## src/rtl/defines.sv

```systemverilog
// Shared widths, funct3 encodings and the MEM-stage access state type.
package defines;

    localparam int unsigned DATA_WIDTH = 32;
    localparam int unsigned BE_WIDTH   = DATA_WIDTH / 8;

    typedef enum logic [1:0] {
        IDLE = 2'd0,
        REQ  = 2'd1,
        WAIT = 2'd2,
        DONE = 2'd3
    } mem_state_e;

    localparam logic [2:0] F3_B  = 3'b000;
    localparam logic [2:0] F3_H  = 3'b001;
    localparam logic [2:0] F3_W  = 3'b010;
    localparam logic [2:0] F3_BU = 3'b100;
    localparam logic [2:0] F3_HU = 3'b101;

endpackage

```

## src/rtl/lsu_align.sv

```systemverilog
// Byte-lane alignment: byte enables, store-data replication, load extraction
// and extension, and misalignment / illegal-size detection.
module lsu_align
    import defines::*;
(
    input  logic [2:0]            funct3,
    input  logic [1:0]            addr_lo,
    input  logic [DATA_WIDTH-1:0] wdata_in,
    input  logic [DATA_WIDTH-1:0] rdata_in,
    output logic [BE_WIDTH-1:0]   be,
    output logic [DATA_WIDTH-1:0] wdata_out,
    output logic [DATA_WIDTH-1:0] rdata_out,
    output logic                  misalign
);

    logic [DATA_WIDTH-1:0] shifted;

    // Size decode: lanes, replication and sign/zero extension per funct3
    always_comb begin
        be        = '0;
        wdata_out = '0;
        rdata_out = '0;
        misalign  = 1'b0;
        shifted   = rdata_in >> {addr_lo, 3'b000};
        case (funct3)
            F3_B, F3_BU: begin
                be        = BE_WIDTH'(4'b0001 << addr_lo);
                wdata_out = {BE_WIDTH{wdata_in[7:0]}};
                rdata_out = (funct3 == F3_B)
                          ? {{(DATA_WIDTH-8){shifted[7]}}, shifted[7:0]}
                          : {{(DATA_WIDTH-8){1'b0}}, shifted[7:0]};
            end
            F3_H, F3_HU: begin
                misalign  = addr_lo[0];
                be        = BE_WIDTH'(4'b0011 << addr_lo);
                wdata_out = {(DATA_WIDTH/16){wdata_in[15:0]}};
                rdata_out = (funct3 == F3_H)
                          ? {{(DATA_WIDTH-16){shifted[15]}}, shifted[15:0]}
                          : {{(DATA_WIDTH-16){1'b0}}, shifted[15:0]};
            end
            F3_W: begin
                misalign  = (addr_lo != 2'b00);
                be        = '1;
                wdata_out = wdata_in;
                rdata_out = rdata_in;
            end
            default: misalign = 1'b1;
        endcase
    end

endmodule

```

## src/rtl/mem_access.sv

```systemverilog
// MEM-stage load/store unit: one bus transaction per access, stalling the
// pipeline from issue until the DONE cycle.
module mem_access
    import defines::*;
(
    input  logic                  clk,
    input  logic                  rst_n,
    input  logic                  valid_MEM,
    input  logic                  MemRead_MEM,
    input  logic                  MemWrite_MEM,
    input  logic [2:0]            funct3_MEM,
    input  logic [DATA_WIDTH-1:0] alu_result_MEM,
    input  logic [DATA_WIDTH-1:0] rs2_data_MEM,
    output logic                  dmem_req_valid,
    input  logic                  dmem_req_ready,
    output logic                  dmem_we,
    output logic [DATA_WIDTH-1:0] dmem_addr,
    output logic [BE_WIDTH-1:0]   dmem_be,
    output logic [DATA_WIDTH-1:0] dmem_wdata,
    input  logic                  dmem_rsp_valid,
    input  logic [DATA_WIDTH-1:0] dmem_rdata,
    output logic [DATA_WIDTH-1:0] rd_data_MEM,
    output logic                  mem_stall,
    output logic                  misalign_MEM
);

    mem_state_e            state_q, state_d;
    logic [DATA_WIDTH-1:0] addr_q, addr_d;
    logic [DATA_WIDTH-1:0] wdata_q, wdata_d;
    logic [DATA_WIDTH-1:0] rdata_q, rdata_d;
    logic [2:0]            f3_q, f3_d;
    logic                  we_q, we_d;

    logic                  access_c;
    logic [2:0]            sel_f3;
    logic [1:0]            sel_addr_lo;
    logic [BE_WIDTH-1:0]   lsu_be;
    logic [DATA_WIDTH-1:0] lsu_wdata;
    logic [DATA_WIDTH-1:0] lsu_rdata;
    logic                  lsu_misalign;

    assign access_c = valid_MEM & (MemRead_MEM | MemWrite_MEM);

    // In IDLE the aligner judges the incoming access; afterwards the held one
    assign sel_f3      = (state_q == IDLE) ? funct3_MEM : f3_q;
    assign sel_addr_lo = (state_q == IDLE) ? alu_result_MEM[1:0] : addr_q[1:0];

    lsu_align u_lsu_align (
        .funct3    (sel_f3),
        .addr_lo   (sel_addr_lo),
        .wdata_in  (wdata_q),
        .rdata_in  (rdata_q),
        .be        (lsu_be),
        .wdata_out (lsu_wdata),
        .rdata_out (lsu_rdata),
        .misalign  (lsu_misalign)
    );

    // Next-state and request capture; both-high read/write resolves to store
    always_comb begin
        state_d = state_q;
        addr_d  = addr_q;
        wdata_d = wdata_q;
        rdata_d = rdata_q;
        f3_d    = f3_q;
        we_d    = we_q;
        case (state_q)
            IDLE: begin
                if (access_c && !lsu_misalign) begin
                    state_d = REQ;
                    addr_d  = alu_result_MEM;
                    wdata_d = rs2_data_MEM;
                    f3_d    = funct3_MEM;
                    we_d    = MemWrite_MEM;
                end
            end
            REQ: begin
                if (dmem_req_ready) begin
                    state_d = we_q ? DONE : WAIT;
                end
            end
            WAIT: begin
                if (dmem_rsp_valid) begin
                    rdata_d = dmem_rdata;
                    state_d = DONE;
                end
            end
            DONE:    state_d = IDLE;
            default: state_d = IDLE;
        endcase
    end

    // Bus, stall and load-result outputs decoded from the current state
    always_comb begin
        dmem_req_valid = (state_q == REQ);
        dmem_we        = 1'b0;
        dmem_addr      = '0;
        dmem_be        = '0;
        dmem_wdata     = '0;
        mem_stall      = 1'b0;
        misalign_MEM   = 1'b0;
        rd_data_MEM    = '0;
        case (state_q)
            IDLE: begin
                misalign_MEM = access_c & lsu_misalign;
                mem_stall    = access_c & ~lsu_misalign;
            end
            REQ: begin
                dmem_we    = we_q;
                dmem_addr  = {addr_q[DATA_WIDTH-1:2], 2'b00};
                dmem_be    = lsu_be;
                dmem_wdata = lsu_wdata;
                mem_stall  = 1'b1;
            end
            WAIT:    mem_stall   = 1'b1;
            DONE:    rd_data_MEM = lsu_rdata;
            default: ;
        endcase
    end

    // State and held-request registers, synchronous active-low reset
    always_ff @(posedge clk) begin
        if (!rst_n) begin
            state_q <= IDLE;
            addr_q  <= '0;
            wdata_q <= '0;
            rdata_q <= '0;
            f3_q    <= '0;
            we_q    <= 1'b0;
        end else begin
            state_q <= state_d;
            addr_q  <= addr_d;
            wdata_q <= wdata_d;
            rdata_q <= rdata_d;
            f3_q    <= f3_d;
            we_q    <= we_d;
        end
    end

endmodule

```

## config.mk

```make
export PLATFORM = ihp-sg13g2
export DESIGN_NAME = mem_access
export DESIGN_NICKNAME = d
export VERILOG_FILES = /design/src/rtl/defines.sv /design/src/rtl/lsu_align.sv /design/src/rtl/mem_access.sv
export SDC_FILE = /design/constraint.sdc
export NUM_CORES = 1
export LEC_CHECK = 0
export BUFFER_PORTS_ARGS = -buffer_cell sg13g2_buf_2
export CAP_MARGIN = 10
export CORE_MARGIN = 20
export CORE_UTILIZATION = 45
export DETAILED_ROUTE_END_ITERATION = 10
export PLACE_DENSITY = 0.71
export SLEW_MARGIN = 20
export SYNTH_ARGS = -nofsm -noshare
export SYNTH_HDL_FRONTEND = slang
export SYNTH_SLANG_ARGS = --single-unit
```

## constraint.sdc

```tcl
create_clock -name clk -period 1.8 [get_ports clk]
set_input_delay 0.27 -clock clk [delete_from_list [all_inputs] [get_ports clk]]
set_output_delay 0.27 -clock clk [all_outputs]
set_load 0.02 [all_outputs]
```

==> results.md, run 1 <==
* Fin. Hold Viols at 0
* CP arrival at 1590 ps
* Layout cell share with drive strength beyond 1 at 27.7%
* Post-synthesis simple-gate area fraction at 22.8%
* CTS tree: built
* Setup CP Type: reg -> out
* Diode count at 0
* Gr ovfl total at 0
* DR DRC count at 0
* Tmin final at 1860 ps
* Xor/xnor share of the synthesized area at 0%
* Largest family of logic cells by synthesized area: simple AND/OR/NAND/NOR gates
* WHS at 141 ps
* Part of the cycle the worst path needs at 103%
* Mux contribution to synthesized area at 8.28%
* Post-DP Area at 13800 µm²
* Final Util at 62.4%
* First-pass GRT wire length at 42300 µm
* Setup WS post-layout at -61.8 ps
* #FFs+latches synth at 102
* Via density at 5.47
* Setup total negative slack at -584 ps
* Mapped Cells at 718
* Initial drt markers at 315
* Initial antenna violation count at 0
* Via count of the first global-routing pass at 6226
* Crit end category: output port
* Clock tree buffer depth at 2
* Worst-path fanout max at 8
* Max Slew Vio Count at 0
* Number of synthesis warnings at 1
* Cell Pwr Density at 464 nW/µm²
* Final instance area at 15200 µm²
* Peak supply drop at 0.0760 V
* Failing checks: max-fanout violations, negative setup slack
* Status: finished, violations left
* Startpoint Class: flip-flop
* Placed cell count at 1051
* Largest net degree at the start of global routing at 17
* Required time at the worst-slack endpoint at 1530 ps
* Tap cells at 0
* Syn Area/Cell at 15.6 µm²
* Routed Wire Length at 28300 µm
* H-Tree Level Count at 4
* Path type of the worst min-delay path: in -> reg
* Worst-margin pin slew at 277 ps
* Drt pass-1 iters at 4
* Die X at 198 µm
* Post-route antenna net violation count at 0
* Gr usage total at 9.55%
* Total design power at 7.06 mW
* Max cap viols at 0
* Net Switching at 1.64 mW
* Pins over their fanout limit at 1
* Post-DP HPWL at 22900 µm
* RSZ-0062 raised after global routing: true
* Area delta synth->final at 35.9%
* Row Count at 41
* FMAX at 0.537 GHz
* Max-slew headroom at 89.0%
* Via count at 6003
* Nets at 1195
* Number of I/O port buffers at 207
* Clock power share at 28.5%
* Clock root cell: buf_8
* Top-Level Pins at 210
* CTS sink count at 102
* Full die area at 39100 µm²
* Leak pwr at 668 nW
* Final std cells w/o fill at 1097
* CTS Buf Count at 17
* Syn Std Cell Area at 11200 µm²
* Die height at 198 µm
* Sequential power share at 49.6%
* Net Sw Frac at 23.3%
* Complex-gate fraction of the synthesized area at 15.9%
* Clock slew at reported path FFs at 30 ps
* Clock insertion delay at the later pin of the skew report at 300 ps
* Synth unique cells at 33
* Core region area at 24400 µm²
* Internal Dissipation at 5.42 mW
* Clock skew at 8.04 ps
* Starting Density at 45.9%
* Sequential cell area fraction in the yosys report at 44.6%
* Fillers at 1334
* Setup Viol. Count Final at 24
* Comb pwr share at 21.9%
* Final GP Congestion at 0.610
* Pre-CTS WS at 108 ps
* WL per Instance at 25.8 µm
## sequential cells by signal (all words and copies together) (netlist names)
register,count
addr_q,32
rdata_q,32
state_q,2
wdata_q,32
we_q,1
f3_q,3
## cell type report
| type | count | area [µm²] | area share [%] |
|---|---|---|---|
| clock inverter | 10 | 54.4 | 0.358 |
| inverter | 14 | 78.0 | 0.513 |
| tie | 104 | 755 | 4.96 |
| sequential | 102 | 5000 | 32.9 |
| timing repair buffer | 322 | 3230 | 21.2 |
| multi-input combinational | 528 | 5350 | 35.2 |
| clock buffer | 17 | 749 | 4.92 |
## layer usage
| layer | vias up | global-route usage, % | wire length, µm |
|---|---|---|---|
| Metal1 | 3191 | - | - |
| Metal2 | 2706 | 23.2 | 14800 |
| Metal3 | 106 | 15.7 | 12900 |
| Metal4 | 0 | 0.148 | 629 |
| Metal5 | - | 0 | 0 |
## logic make-up after synthesis
group                  count (synthesis)
and+or+nand+nor                      303
AOI/OAI and AO/OA                    174
DFF                                  102
buffers and inverters                 86
muxes                                 51
other                                  2
## cells in the final DEF, fill, tap and decap left out, types with 2 or more instances in the layout
cell type	count
nor3_2	3
a21oi_1	21
buf_8	31
nand2b_1	2
dfrbpq_1	100
buf_4	2
nand3_1	68
nor2b_1	13
or2_1	2
dfrbpq_2	2
a21o_1	19
tiehi	102
nor2b_2	2
mux2_1	45
and2_1	74
mux2_2	6
a21oi_2	17
buf_16	16
tielo	2
nor2_2	5
inv_1	23
nand2_2	2
a22oi_1	40
o21ai_1	75
buf_2	213
nor2_1	26
nor4_1	2
buf_1	77
nand2_1	98
## what timing repair did
action | CTS | global route
resized for setup | 36 | 29
setup buffers | 8 | 12
hold buffers | 0 | 0
pin swaps | 5 | 17
hold endpoints to repair | 0 | 0
endpoints found under the setup margin | 66 | 88
## cells in the mapped netlist (all sizes together)
master	number	area [µm²]
o21ai	75	680
a21oi	38	399
inv	14	76.2
nor2b	15	140
a21o	20	256
mux2	51	927
nor2	31	229
or2	3	27.2
buf	72	847
nand3	68	617
nand2	100	729
nand2b	3	27.2
a221oi	1	14.5
nand4	1	10.9
tielo	1	7.26
nor3	4	50.8
a22oi	40	434
tiehi	1	7.26
dfrbpq	102	5000
and3	1	12.7
and2	74	671
nor4	3	32.7
## power by group through the flow
stage | logic (mW) | registers, mW | clock network (mW)
detailed placement | 1.38 | 3.54 | 0
global route | 1.69 | 3.52 | 2.15
global placement | 1.36 | 3.53 | 0
floorplan | 1.05 | 3.48 | 0
CTS | 1.43 | 3.51 | 2.06
finish | 1.55 | 3.51 | 2.01
## critical path, cell delays in order, from the launching register on
cell	delay, ps
dfrbpq_2	200
nor2_2	110
mux2_2	250
nor2_1	130
buf_8	110
buf_1	160
nand2_1	130
a21oi_2	120
buf_8	100
## final timing paths
kind / slack, ps / end / depth (start not counted) / from
setup reg to reg: 230 / wdata_q[19] / 11 / state_q[0]
hold reg to reg: 280 / addr_q[6] / 2 / addr_q[6]
setup / recovery: -60 / rd_data_MEM[31] / 8 / state_q[0]
hold / removal: 140 / wdata_q[3] / 3 / rs2_data_MEM[3]
Power figures use the tool's default switching activity.
==> run 2: changes to the inputs <==
--- a/config.mk
+++ b/config.mk
@@ -5,9 +5,9 @@
 export SDC_FILE = /design/constraint.sdc
 export NUM_CORES = 1
 export LEC_CHECK = 0
-export BUFFER_PORTS_ARGS = -buffer_cell sg13g2_buf_2
+export BUFFER_PORTS_ARGS = -buffer_cell sg13g2_buf_4
 export CAP_MARGIN = 10
-export CORE_MARGIN = 20
+export CORE_MARGIN = 22
 export CORE_UTILIZATION = 45
 export DETAILED_ROUTE_END_ITERATION = 10
 export PLACE_DENSITY = 0.71
==> constraint.sdc (replaced) <==
create_clock -name clk -period 2.1 [get_ports clk]
set_input_delay 0.315 -clock clk [delete_from_list [all_inputs] [get_ports clk]]
set_output_delay 0.315 -clock clk [all_outputs]
set_load 0.02 [all_outputs]
==> run 2 against run 1 <==
The flow finishes with violations (max-fanout violations); non-clock buffer count decreased by 13; die area increased by 4.1%; hold slack improved by 46 ps; sequential power decreased by 14%; worst setup slack improved by 180 ps; utilization increased by 2.1 points; sequential share of layout area decreased by 1.1 points; critical endpoint is now rd_data_MEM[19].
==> results.md, run 2 (synthesis gave the netlist of run 1 again) <==
* Initial antenna violation count at 0 (unchanged)
* H-Tree Level Count at 4 (unchanged)
* Tmin final at 1980 ps
* Metal4 wire length at 462 µm (-27%)
* First-pass GRT wire length at 42600 µm (+0.61%)
* Failing checks: max-fanout violations
* Die height at 202 µm (+2.0%)
* Net Sw Frac at 23.1% (-0.21 points)
* Clock root cell: buf_8
* Crit end category: output port
* Nets at 1182 (-1.1%)
* Peak supply drop at 0.00930 V (-88%)
* Status: finished, violations left
* Final instance area at 15700 µm² (+3.3%)
* Max-slew headroom at 86.6% (-2.4 points)
* Crit Reg-Reg Startpoint: state_q[1]
* Comb pwr share at 20.9% (-1.0 points)
* Net Switching at 1.38 mW (-16%)
* Fin. Hold Viols at 0 (unchanged)
* Full die area at 40700 µm² (+4.1%)
* Final GP Congestion at 0.597 (-2.1%)
* Startpoint Class: flip-flop
* Total design power at 5.98 mW (-15%)
* Max Slew Vio Count at 0 (unchanged)
* Layout cell share with drive strength beyond 1 at 24.0% (-3.7 points)
* Metal2 wire length at 14400 µm (-2.1%)
* Via count of the first global-routing pass at 6227 (+0.016%)
* Cell Pwr Density at 381 nW/µm² (-18%)
* Gr ovfl total at 0 (unchanged)
* Via density at 5.35 (-2.3%)
* Hold-fix buffer count after cts at 0 (unchanged)
* Core region area at 24400 µm² (unchanged)
* Setup CP Type: reg -> out
* Clock insertion delay at the later pin of the skew report at 300 ps (about the same)
* Fillers at 1317 (-1.3%)
* Routed Wire Length at 28100 µm (-0.67%)
* WHS at 187 ps (+46.4 ps)
* Multi-input gate area in the final layout at 5280 µm² (-1.4%)
* CTS sink count at 102 (unchanged)
* Die X at 202 µm (+2.0%)
* CTS Buf Count at 17 (unchanged)
* Internal Dissipation at 4.60 mW (-15%)
* Biggest regs: addr_q x32, rdata_q x32, wdata_q x32
* Area delta synth->final at 40.4%
* Row Count at 41 (unchanged)
* Worst-path fanout max at 8 (unchanged)
* Path type of the worst min-delay path: in -> reg
* Final std cells w/o fill at 1084 (-1.2%)
* Pins over their fanout limit at 1 (unchanged)
* CTS tree: built
* Sequential power share at 50.2% (+0.6 points)
* Tap cells at 0 (unchanged)
* WL per Instance at 25.9 µm (+0.52%)
* Via count at 5797 (-3.4%)
* Gr usage total at 9.10% (-0.45 points)
* CP arrival at 1670 ps (+80 ps)
* CP Launch Point: state_q[1]
* Clock tree buffer depth at 2 (unchanged)
* Leak pwr at 647 nW (-3.1%)
* Largest net degree at the start of global routing at 17 (unchanged)
* Leading cell type in the layout, fill and taps excluded: buf_4
* Top-Level Pins at 210 (unchanged)
* Clock power share at 28.9% (+0.4 points)
* Clock slew at reported path FFs at 30 ps (about the same)
* DR DRC count at 0 (unchanged)
* FMAX at 0.504 GHz
* Part of the cycle the worst path needs at 94.5%
* HP Start: alu_result_MEM[6]
* Post-route antenna net violation count at 0 (unchanged)
* RSZ-0062 raised after global routing: true
* Initial drt markers at 279 (-11%)
* FF/Latch Area at 5000 µm² (about the same)
* Setup Viol. Count Final at 0 (-100%)
* Number of I/O port buffers at 207 (unchanged)
* Metal3 WL post-DR at 13200 µm (+2.2%)
* Starting Density at 45.9% (unchanged)
* Diode count at 0 (unchanged)
* Post-DP Area at 14800 µm² (+7.2%)
* Most frequent cells in the layout: buf_4, tiehi, dfrbpq_1
* Required time at the worst-slack endpoint at 1780 ps (+250 ps)
* Drt pass-1 iters at 4 (unchanged)
* Worst-margin pin slew at 336 ps (+59.0 ps)
* Clock skew at 5.24 ps (-2.79 ps)
* Post-DP HPWL at 23500 µm (+2.4%)
* Placed cell count at 1049 (-0.19%)
* Max cap viols at 0 (unchanged)
==> run 2: cell count changes in the layout (fill, tap and decap cells not counted), sizes merged <==
cell,delta
buf,-13
==> run 2: worst paths after layout <==
path | to | slack (ps) | cells after the start
hold reg to reg | addr_q[28] | 280 | 2
setup reg to reg | addr_q[4] | 430 | 10
hold / removal | addr_q[6] | 190 | 3
setup / recovery | rd_data_MEM[19] | 120 | 9
==> run 2: per-layer routing <==
layer | track usage (%) | part of all wire (%) | up-vias
Metal5 | 0 | 0 | -
Metal1 | - | - | 3158
Metal2 | 21.5 | 51 | 2556
Metal4 | 0 | 1.6 | 0
Metal3 | 15.5 | 47 | 83
==> run 2: layout make-up <==
| cell class | instances | share of cell area, % |
|---|---|---|
| multi-input cells | 528 | 33.6 |
| tie cells | 104 | 4.80 |
| repair buffers | 309 | 24.2 |
| flip-flops and latches | 102 | 31.8 |
| clock buffers | 17 | 4.77 |
| clock inverters | 10 | 0.346 |
| inverters | 14 | 0.485 |
==> run 2: what timing repair did <==
action	CTS	global route
pin swaps	0	3
setup buffers	0	8
endpoints found under the hold margin	0	0
endpoints found under the setup margin	10	56
resized for setup	3	8
==> run 2: critical path, cell delays in order (launching register included) <==
cell      delay, ps
dfrbpq_1        230
or2_2           140
buf_2           140
mux2_1          190
and2_1           80
a22oi_1          90
nor2b_2         180
buf_4           160
a21oi_1          80
buf_4           100
==> run 2: metrics by stage <==
step / setup slack (ps) / utilization, % / TNS, ps
6_report: 116 / 64.4 / 0
5_1_grt: -26.2 / 64.4 / -208
4_1_cts: 14.6 / 64.0 / 0
3_5_place_dp: 228 / 60.7 / 0
3_3_place_gp: 243 / 60.7 / 0
2_1_floorplan: 465 / - / 0
==> run 2: power groups by stage <==
stage | registers [mW] | clock network (mW) | logic (mW)
floorplan | 2.98 | 0 | 0.898
global placement | 3.03 | 0 | 1.18
detailed placement | 3.03 | 0 | 1.19
CTS | 3.00 | 1.76 | 1.19
global route | 3.02 | 1.83 | 1.37
finish | 3.01 | 1.73 | 1.25
==> run 3: changes to the inputs <==
--- a/config.mk
+++ b/config.mk
@@ -7,11 +7,12 @@
 export LEC_CHECK = 0
 export BUFFER_PORTS_ARGS = -buffer_cell sg13g2_buf_4
 export CAP_MARGIN = 10
+export CELL_PAD_IN_SITES_DETAIL_PLACEMENT = 0
+export CELL_PAD_IN_SITES_GLOBAL_PLACEMENT = 1
 export CORE_MARGIN = 22
-export CORE_UTILIZATION = 45
+export CORE_UTILIZATION = 41
 export DETAILED_ROUTE_END_ITERATION = 10
-export PLACE_DENSITY = 0.71
-export SLEW_MARGIN = 20
+export PLACE_DENSITY_LB_ADDON = 0.1
 export SYNTH_ARGS = -nofsm -noshare
 export SYNTH_HDL_FRONTEND = slang
 export SYNTH_SLANG_ARGS = --single-unit
==> run 3 against run 2 <==
The run still ends with max-fanout violations unresolved; combinational power hardly changed; non-clock buffer count rose by 5; utilization decreased by 5.8 points; largest power group unchanged; worst setup slack worse by 8.9 ps; flip-flop and latch count stayed put; critical endpoint is now rd_data_MEM[23]; via count is 5.8% higher; design area grew 0.13%; global-route usage grew 0.13 points.
==> results.md, run 3 (synthesis gave the netlist of run 1 again) <==
* Starting Density at 41.7% (-4.2 points)
* Placed cell count at 1053 (+0.38%)
* WL per Instance at 27.9 µm (+7.8%)
* Most frequent cells in the layout: buf_4, tiehi, dfrbpq_1
* Metal2 wire length at 16900 µm (+17%)
* Worst-path fanout max at 7 (-1)
* Fin. Hold Viols at 0 (unchanged)
* First-pass GRT wire length at 45500 µm (+6.8%)
* Via density at 5.63 (+5.3%)
* Max cap viols at 0 (unchanged)
* Clock skew at 2.17 ps (-3.07 ps)
* Nets at 1187 (+0.42%)
* RR Endpoint: wdata_q[25]
* Pins over their fanout limit at 1 (unchanged)
* Final Util at 58.6% (-5.8 points)
* Die height at 209 µm (+3.7%)
* FMAX at 0.502 GHz (-0.45%)
* Initial antenna violation count at 0 (unchanged)
* Row Count at 43 (+4.9%)
* Reg2Reg Setup Slack at 370 ps (-60 ps)
* Diode count at 0 (unchanged)
* Clock tree buffer depth at 2 (unchanged)
* CP arrival at 1680 ps (about the same)
* Final std cells w/o fill at 1089 (+0.46%)
* Biggest regs: addr_q x32, rdata_q x32, wdata_q x32
* CTS Buf Count at 17 (unchanged)
* Clock slew at reported path FFs at 30 ps (about the same)
* Worst-margin pin slew at 280 ps (-56.2 ps)
* Core region area at 26800 µm² (+10%)
* Largest net degree at the start of global routing at 17 (unchanged)
* Peak supply drop at 0.00971 V (+4.4%)
* Hold-fix buffer count after cts at 0 (unchanged)
* Total design power at 6.03 mW (+0.71%)
* Final GP Congestion at 0.597 (about the same)
* Post-route antenna net violation count at 0 (unchanged)
* Routed Wire Length at 30400 µm (+8.3%)
* Die X at 209 µm (+3.7%)
* Crit end category: output port
* Crit Reg-Reg Startpoint: state_q[0]
* Hold Crit Endpoint: addr_q[13]
* RSZ-0062 raised after global routing: false
* Metal3 WL post-DR at 12400 µm (-5.6%)
* Via count of the first global-routing pass at 6295 (+1.1%)
* Number of I/O port buffers at 207 (unchanged)
* Part of the cycle the worst path needs at 94.9% (+0.42 points)
* Gr usage total at 9.23% (+0.13 points)
* Top-Level Pins at 210 (unchanged)
* Clock root cell: buf_8
* HP Start: alu_result_MEM[13]
* Required time at the worst-slack endpoint at 1780 ps (about the same)
* Path type of the worst min-delay path: in -> reg
* Via count at 6131 (+5.8%)
* Setup Viol. Count Final at 0 (unchanged)
* Worst Hold Path Cells at 3 (unchanged)
* Clock insertion delay at the later pin of the skew report at 300 ps (about the same)
* Max-slew headroom at 88.8% (+2.2 points)
* Cell Pwr Density at 383 nW/µm² (+0.58%)
* Initial drt markers at 296 (+6.1%)
* Failing checks: max-fanout violations
* Metal4 wire length at 1030 µm (+120%)
* Status: finished, violations left
* Setup WS post-layout at 107 ps (-8.87 ps)
* Setup CP Type: reg -> out
* Full die area at 43800 µm² (+7.6%)
* Drt pass-1 iters at 4 (unchanged)
* Reg2reg path depth at 10 (unchanged)
* Gr ovfl total at 0 (unchanged)
* Tap cells at 0 (unchanged)
* DR DRC count at 0 (unchanged)
* Pre-CTS WS at 158 ps (-70.3 ps)
* CTS tree: built
* Layout cell share with drive strength beyond 1 at 23.7% (-0.29 points)
* Area delta synth->final at 40.6%
* CTS sink count at 102 (unchanged)
* Leading cell type in the layout, fill and taps excluded: buf_4
* Post-DP HPWL at 25200 µm (+7.2%)
* Tmin final at 1990 ps (+8.87 ps)
* Fillers at 1500 (+14%)
* Startpoint Class: flip-flop
* Max Slew Vio Count at 0 (unchanged)
* Leak pwr at 798 nW (+23%)
* Setup total negative slack at 0 ps (unchanged)
* H-Tree Level Count at 4 (unchanged)
## run 3: stage by stage
step / area, µm² / hold WS [ps]
2_1_floorplan: 11900 / 265
3_3_place_gp: 14800 / 275
3_5_place_dp: 14800 / 278
4_1_cts: 15700 / 155
5_1_grt: 15700 / 154
6_report: 15700 / 179
## run 3: area by class of cell
type,count,area [µm²],area share [%]
timing repair buffer,314,3830,24.4
inverter,14,76.2,0.484
clock buffer,17,749,4.76
clock inverter,10,54.4,0.346
tie,104,755,4.80
multi-input combinational,528,5270,33.5
sequential,102,5000,31.8
## run 3: critical path, stage by stage (launching register included)
cell and delay, ps:
dfrbpq_2 210, nor2_2 120, mux2_2 230, mux2_1 150, a22oi_1 120, nor2b_2 180, buf_2 110, buf_1 90
a21oi_2 60, buf_4 90
## run 3: what timing repair did
action                                  CTS  global route
setup buffers                             5             4
endpoints found under the setup margin   20            59
pin swaps                                 2             2
gates resized for setup                   3             8
## run 3: worst max path at each step
stage | slack (ps) | end | cells past startpoint | startpoint
finish | 110 | rd_data_MEM[23] | 9 | state_q[1]
global route | 20 | rd_data_MEM[23] | 10 | state_q[0]
CTS | 2 | dmem_wdata[11] | 8 | state_q[0]
detailed placement | 160 | rd_data_MEM[26] | 8 | state_q[0]
global placement | 230 | rd_data_MEM[27] | 8 | state_q[1]
floorplan | 470 | rd_data_MEM[20] | 11 | alu_result_MEM[1]
## run 3: routing by layer
layer / part of all wire, % / global-route usage, % / up-vias
Metal2: 56 / 24.5 / 2799
Metal5: 0.016 / 0 / -
Metal4: 3.4 / 0.181 / 2
Metal1: - / - / 3177
Metal3: 41 / 13.5 / 153
## run 3: report_power, final
part           switching, mW  internal (mW)  total (mW)
Sequential             0.101           2.91        3.01
Combinational          0.722          0.554        1.28
Clock                  0.588           1.16        1.74
Total                   1.41           4.62        6.03
